## config.mk

```make
export PLATFORM = asap7
export DESIGN_NAME = data_interface
export DESIGN_NICKNAME = d
export VERILOG_FILES = /design/src/rtl/data_interface.sv
export SDC_FILE = /design/constraint.sdc
export NUM_CORES = 1
export LEC_CHECK = 0
export BUFFER_PORTS_ARGS = -buffer_cell BUFx4_ASAP7_75t_R
export CORE_MARGIN = 1.2
export CORE_UTILIZATION = 38
export CORNER = TC
export CTS_BUF_LIST = BUFx8_ASAP7_75t_R
export CTS_CLUSTER_DIAMETER = 50
export DETAILED_ROUTE_END_ITERATION = 7
export GPL_TIMING_DRIVEN = 0
export PLACE_DENSITY = 0.68
export SLEW_MARGIN = 10
export SYNTH_ARGS = -nofsm -noshare
export SYNTH_HDL_FRONTEND = slang
export SYNTH_SLANG_ARGS = --single-unit
```

## constraint.sdc

```tcl
# times in ps, capacitances in fF
create_clock -name clk -period 350 [get_ports clk]
set_input_delay 17.5 -clock clk [delete_from_list [all_inputs] [get_ports clk]]
set_output_delay 17.5 -clock clk [all_outputs]
set_load 3 [all_outputs]
```

## src/rtl/data_interface.sv

```systemverilog
// Avalon-MM master for the MAX10 on-chip flash data port: address load and
// single-word read/write, with auto-increment and a one-cycle done pulse.
module data_interface #(
    parameter int ADDR_W  = 17,
    parameter int BURST_W = 4
) (
    input  logic               clk,
    input  logic               reset,
    input  logic               start_addr,
    input  logic               start_rddata,
    input  logic               start_wrdata,
    input  logic [31:0]        rw_addr,
    input  logic [31:0]        wr_data,
    output logic [31:0]        rd_data,
    output logic               done,
    output logic [ADDR_W-1:0]  Addr,
    output logic               Read,
    output logic               Write,
    output logic [31:0]        WriteData,
    input  logic [31:0]        ReadData,
    input  logic               WaitRequest,
    input  logic               ReadDataValid,
    output logic [BURST_W-1:0] BurstCount
);

    typedef enum logic [2:0] {
        IDLE    = 3'd0,
        RD_REQ  = 3'd1,
        RD_WAIT = 3'd2,
        WR_REQ  = 3'd3,
        DONE    = 3'd4
    } state_t;

    state_t             state_q, state_d;
    logic [ADDR_W-1:0]  addr_q, addr_d;
    logic [31:0]        rd_data_q, rd_data_d;
    logic [31:0]        wdata_q, wdata_d;

    // Only the low ADDR_W bits of rw_addr address the flash.
    logic [31-ADDR_W:0] unused_rw_addr;
    assign unused_rw_addr = rw_addr[31:ADDR_W];

    always_comb begin
        state_d   = state_q;
        addr_d    = addr_q;
        rd_data_d = rd_data_q;
        wdata_d   = wdata_q;
        case (state_q)
            IDLE: begin
                if (start_addr) begin
                    addr_d  = rw_addr[ADDR_W-1:0];
                    state_d = DONE;
                end else if (start_rddata) begin
                    state_d = RD_REQ;
                end else if (start_wrdata) begin
                    wdata_d = wr_data;
                    state_d = WR_REQ;
                end
            end
            RD_REQ: begin
                if (!WaitRequest) state_d = RD_WAIT;
            end
            RD_WAIT: begin
                if (ReadDataValid) begin
                    rd_data_d = ReadData;
                    addr_d    = addr_q + ADDR_W'(1);
                    state_d   = DONE;
                end
            end
            WR_REQ: begin
                // Flash programming can stall here for a long time; Addr and
                // WriteData stay frozen because nothing else updates them.
                if (!WaitRequest) begin
                    addr_d  = addr_q + ADDR_W'(1);
                    state_d = DONE;
                end
            end
            DONE:    state_d = IDLE;
            default: state_d = IDLE;
        endcase
    end

    always_ff @(posedge clk) begin
        if (reset) begin
            state_q   <= IDLE;
            addr_q    <= '0;
            rd_data_q <= '0;
            wdata_q   <= '0;
        end else begin
            state_q   <= state_d;
            addr_q    <= addr_d;
            rd_data_q <= rd_data_d;
            wdata_q   <= wdata_d;
        end
    end

    assign Read       = (state_q == RD_REQ);
    assign Write      = (state_q == WR_REQ);
    assign done       = (state_q == DONE);
    assign Addr       = addr_q;
    assign rd_data    = rd_data_q;
    assign WriteData  = wdata_q;
    assign BurstCount = BURST_W'(1);

endmodule

```

==> results summary <==
After detailed routing, the wire length on M2 is 582 um. INVx1_ASAP7_75t_R is the most common cell in the netlist. The power density over cell area came out at 11880 mW/mm2. The floorplan die width came out at 14.66 um. The detailed-router iteration count before antenna repair is 4.

In this run the critical register-to-register path is captured at rd_data[2]. The register area share after synthesis is 0.4290. The post-cts resize count came out at 0. Between clock sinks in the finished design, the worst skew comes to 3.500 ps.

The arrival time reported for the critical path endpoint is 357 ps. The summed negative setup slack over all endpoints is 0 ps. The endpoint of the worst hold path is WriteData[26]. The most prevalent standard cell on the critical path is NAND2x1_ASAP7_75t_R. The number of design-rule violations left by the first detailed-router iteration came out at 128. The total overflow left after global routing is 0. The final instance count without filler cells came out at 796. In this run the most critical hold path is launched from wr_data[26]. The worst slack on hold paths is 2.862 ps. The core box area is 145.0 um2. The share of cells above drive strength 1 is 0.5311. The number of setup buffers added after CTS is 0.

The initial utilization of the core area, before any placement, comes to 0.3938. The average footprint of a synthesized cell came out at 0.1249 um2. The estimated wirelength of the detail-placed design came out at 1154 um.

Walking the worst path, the cells encountered are INVx2 -> NAND2x1 -> OR3x1 -> BUFx3 -> BUFx4f -> NAND2x1 -> OA211x2. After clock tree synthesis, the flow added hold-fix buffers numbering 15. The depth of the worst register-to-register path came out at 7.

In the synthesized netlist the dominant register cell turns out to be DFFHQNx1_ASAP7_75t_R. The clock drives 84 sinks. The total of endpoints with negative setup slack in the final report came out at 0. By area the synthesized netlist is led by DFFHQNx1_ASAP7_75t_R, OA211x2_ASAP7_75t_R, NAND2x1_ASAP7_75t_R, INVx1_ASAP7_75t_R, BUFx2_ASAP7_75t_R.

Setup slack on the worst reg-to-reg path comes out at 34 ps. The run finished with clean final reports. The routed length on M4 is 160 um. Setup repair after global routing left no endpoint under its margin.

Across every metal layer, demand over resource in global routing totals 0.08316. The area enclosed by the die boundary is 214.8 um2. The nature of the critical path startpoint is a flip-flop. Summed over all instances, the cell type with the most area after synthesis is DFFHQNx1_ASAP7_75t_R. Entering global routing, the biggest net connects 15 pins. The number of remaining DRC errors is 0. The async set-reset flop share out of synthesis came out at 0. The hold violation total from the final report is 0. The insertion delay of the later-clocked pin in the worst-skew pair came out at 54 ps. The worst IR drop on VDD came out at 2804 uV. The overall power consumption came out at 0.9968 mW. Relative to the synthesized area, the layout overhead comes to 46.96%. The fill cell total of the finished layout is 756.

The cell depth of the worst hold path came out at 2. By count the netlist is led by INVx1_ASAP7_75t_R, DFFHQNx1_ASAP7_75t_R, NAND2x1_ASAP7_75t_R. The delay of the slowest cell on the worst path came out at 81 ps. The wire length per cell after detailed routing is 1.903 um. The final clock period utilization by the worst path is 0.9015. The root buffer cell chosen for the clock tree is BUFx8_ASAP7_75t_R. The post-synth design cell area came out at 57.10 um2.

Row generation in the floorplan step produced 44 rows. The path type of the worst setup path is flip-flop to flip-flop. The count of boundary I/O pins came out at 191. The antenna diode count is 0. The worst setup path is captured at a flip-flop.

The count of max-cap constraint violations is 0. The total placed cells including tap cells came out at 717. The final-report max-slew violation count came out at 0.

The transition time at the pin with the least slew margin is 84.40 ps. For this design, the slowest cell found on the critical path is DFFHQNx1_ASAP7_75t_R. The cell count after synthesis came out at 457. The placed cell area is 77.10 um2.

The congestion estimate from routability-driven global placement came to 0.5748. The net total in the final layout came out at 806. The tightest min-delay check is of the primary input to flip-flop type. The static leakage power came out at 87.11 nW.

TritonCTS built the clock tree. The synthesized netlist contains 28 unique library cells. Of the post-synthesis cell area, the dominant cell type holds 0.4290. The number of CTS-inserted buffers came out at 9. In this run the tightest slew margin relative to its limit is 0.7362.

The data required time of the worst path is 392 ps. The deepest level of the CTS H-tree is 3. The finished cells cover 83.91 um2. The routed via count divided by cell count came out at 6.219. In this run the remaining antenna-violating nets after routing total 0.

The total number of vias is 4950. Summed over all nets, wire length on M3 after detailed routing comes to 657 um. The clock period minus worst slack is 315.5 ps. The wire length of the first global-routing pass is 2262 um.

The count of input and output buffers came out at 170. The chip height came out at 14.66 um. In this run the worst path has a maximum fanout of 10. Based on the critical path, the design can be clocked at up to 3169 MHz. The total routed wirelength came out at 1515 um. The count of warnings emitted by yosys came out at 1. The maximum clock insertion buffer count came out at 2. The startpoint identified for the worst register-to-register timing path is state_q[1]. The via count of the first global-routing pass came out at 4587.

The clock-pin slew on the worst setup and hold paths came out at 18 ps. The number of register bits inferred by synthesis came out at 84.
routing by layer:
| metal | global-route usage | part of all wire | vias to the layer above |
|---|---|---|---|
| M1 | - | - | 2003 |
| M2 | 0.1814 | 0.38 | 2502 |
| M3 | 0.1516 | 0.43 | 340 |
| M4 | 0.03022 | 0.11 | 105 |
| M5 | 0.04662 | 0.076 | 0 |
| M6 | 0 | 0 | 0 |
| M7 | 0 | 0 | - |
how the worst max path moves through the flow:
stage	start	to	slack (ps)	cells past startpoint
floorplan	state_q[1]	rd_data[0]	70	7
global placement	state_q[1]	rd_data[23]	35	7
detailed placement	state_q[1]	rd_data[23]	36	7
CTS	state_q[1]	rd_data[30]	37	7
global route	state_q[1]	rd_data[29]	26	7
finish	state_q[1]	rd_data[2]	34	7
stage by stage:
stage | util | setup slack [ps]
4_1_cts | 0.5546 | 36.64
5_1_grt | 0.5787 | 25.71
3_5_place_dp | 0.5318 | 35.55
3_3_place_gp | 0.5318 | 35.45
2_1_floorplan | - | 69.92
6_report | 0.5787 | 34.48
cell usage in the layout, fill, tap and decap left out, drive strengths merged:
| cell | n |
|---|---|
| BUF | 277 |
| INV | 96 |
| DFFHQN | 84 |
| NAND2 | 76 |
| OA211 | 72 |
| AO21 | 18 |
| OR3 | 12 |
| OA21 | 11 |
| AO32 | 10 |
| OR4 | 8 |
| NOR2 | 7 |
| OAI21 | 7 |
| AOI21 | 7 |
| AND3 | 4 |
| AND2 | 4 |
| AO22 | 4 |
| OR2 | 3 |
| TIELO | 3 |
| OR5 | 2 |
| NAND3 | 1 |
| AOI221 | 1 |
| TIEHI | 1 |
kinds of logic after synthesis:
group,after synthesis,share of synthesized area
AND/OR/NAND/NOR,117,0.1846
buffers and inverters,124,0.1287
flip-flops,84,0.4290
AO/OA/AOI/OAI,130,0.2561
other,2,0.001532
power breakdown:
part           switching, mW  total (mW)  leakage, nW  internal [mW]
clock                  0.106       0.210         2.90          0.104
combinational          0.183       0.386         65.6          0.204
sequential            0.0396       0.400         18.6          0.361
sequential cells by signal, indices dropped and copies added, names as in the netlist:
name       flops
state_q        3
rd_data       32
Addr          17
WriteData     32
area by class of cell:
type / count / area, um2 / share of cell area
clock inverters: 6 / 0.4666 / 0.005560
inverters: 90 / 3.966 / 0.04726
clock buffers: 10 / 1.750 / 0.02085
multi-input cells: 247 / 25.17 / 0.2999
flip-flops and latches: 84 / 24.49 / 0.2919
tie cells: 4 / 0.1750 / 0.002085
well taps: 88 / 2.566 / 0.03058
repair buffers: 233 / 21.94 / 0.2615
plain buffers: 34 / 3.383 / 0.04031
worst max-delay path, delay by kind of cell (launching register included):
kind / cells / cell delay (ps)
and+or+nand+nor: 3 / 90
buffers and inverters: 3 / 98
AOI/OAI and AO/OA: 1 / 27
DFF: 1 / 81
No activity file was read; power rests on OpenSTA's default activity.
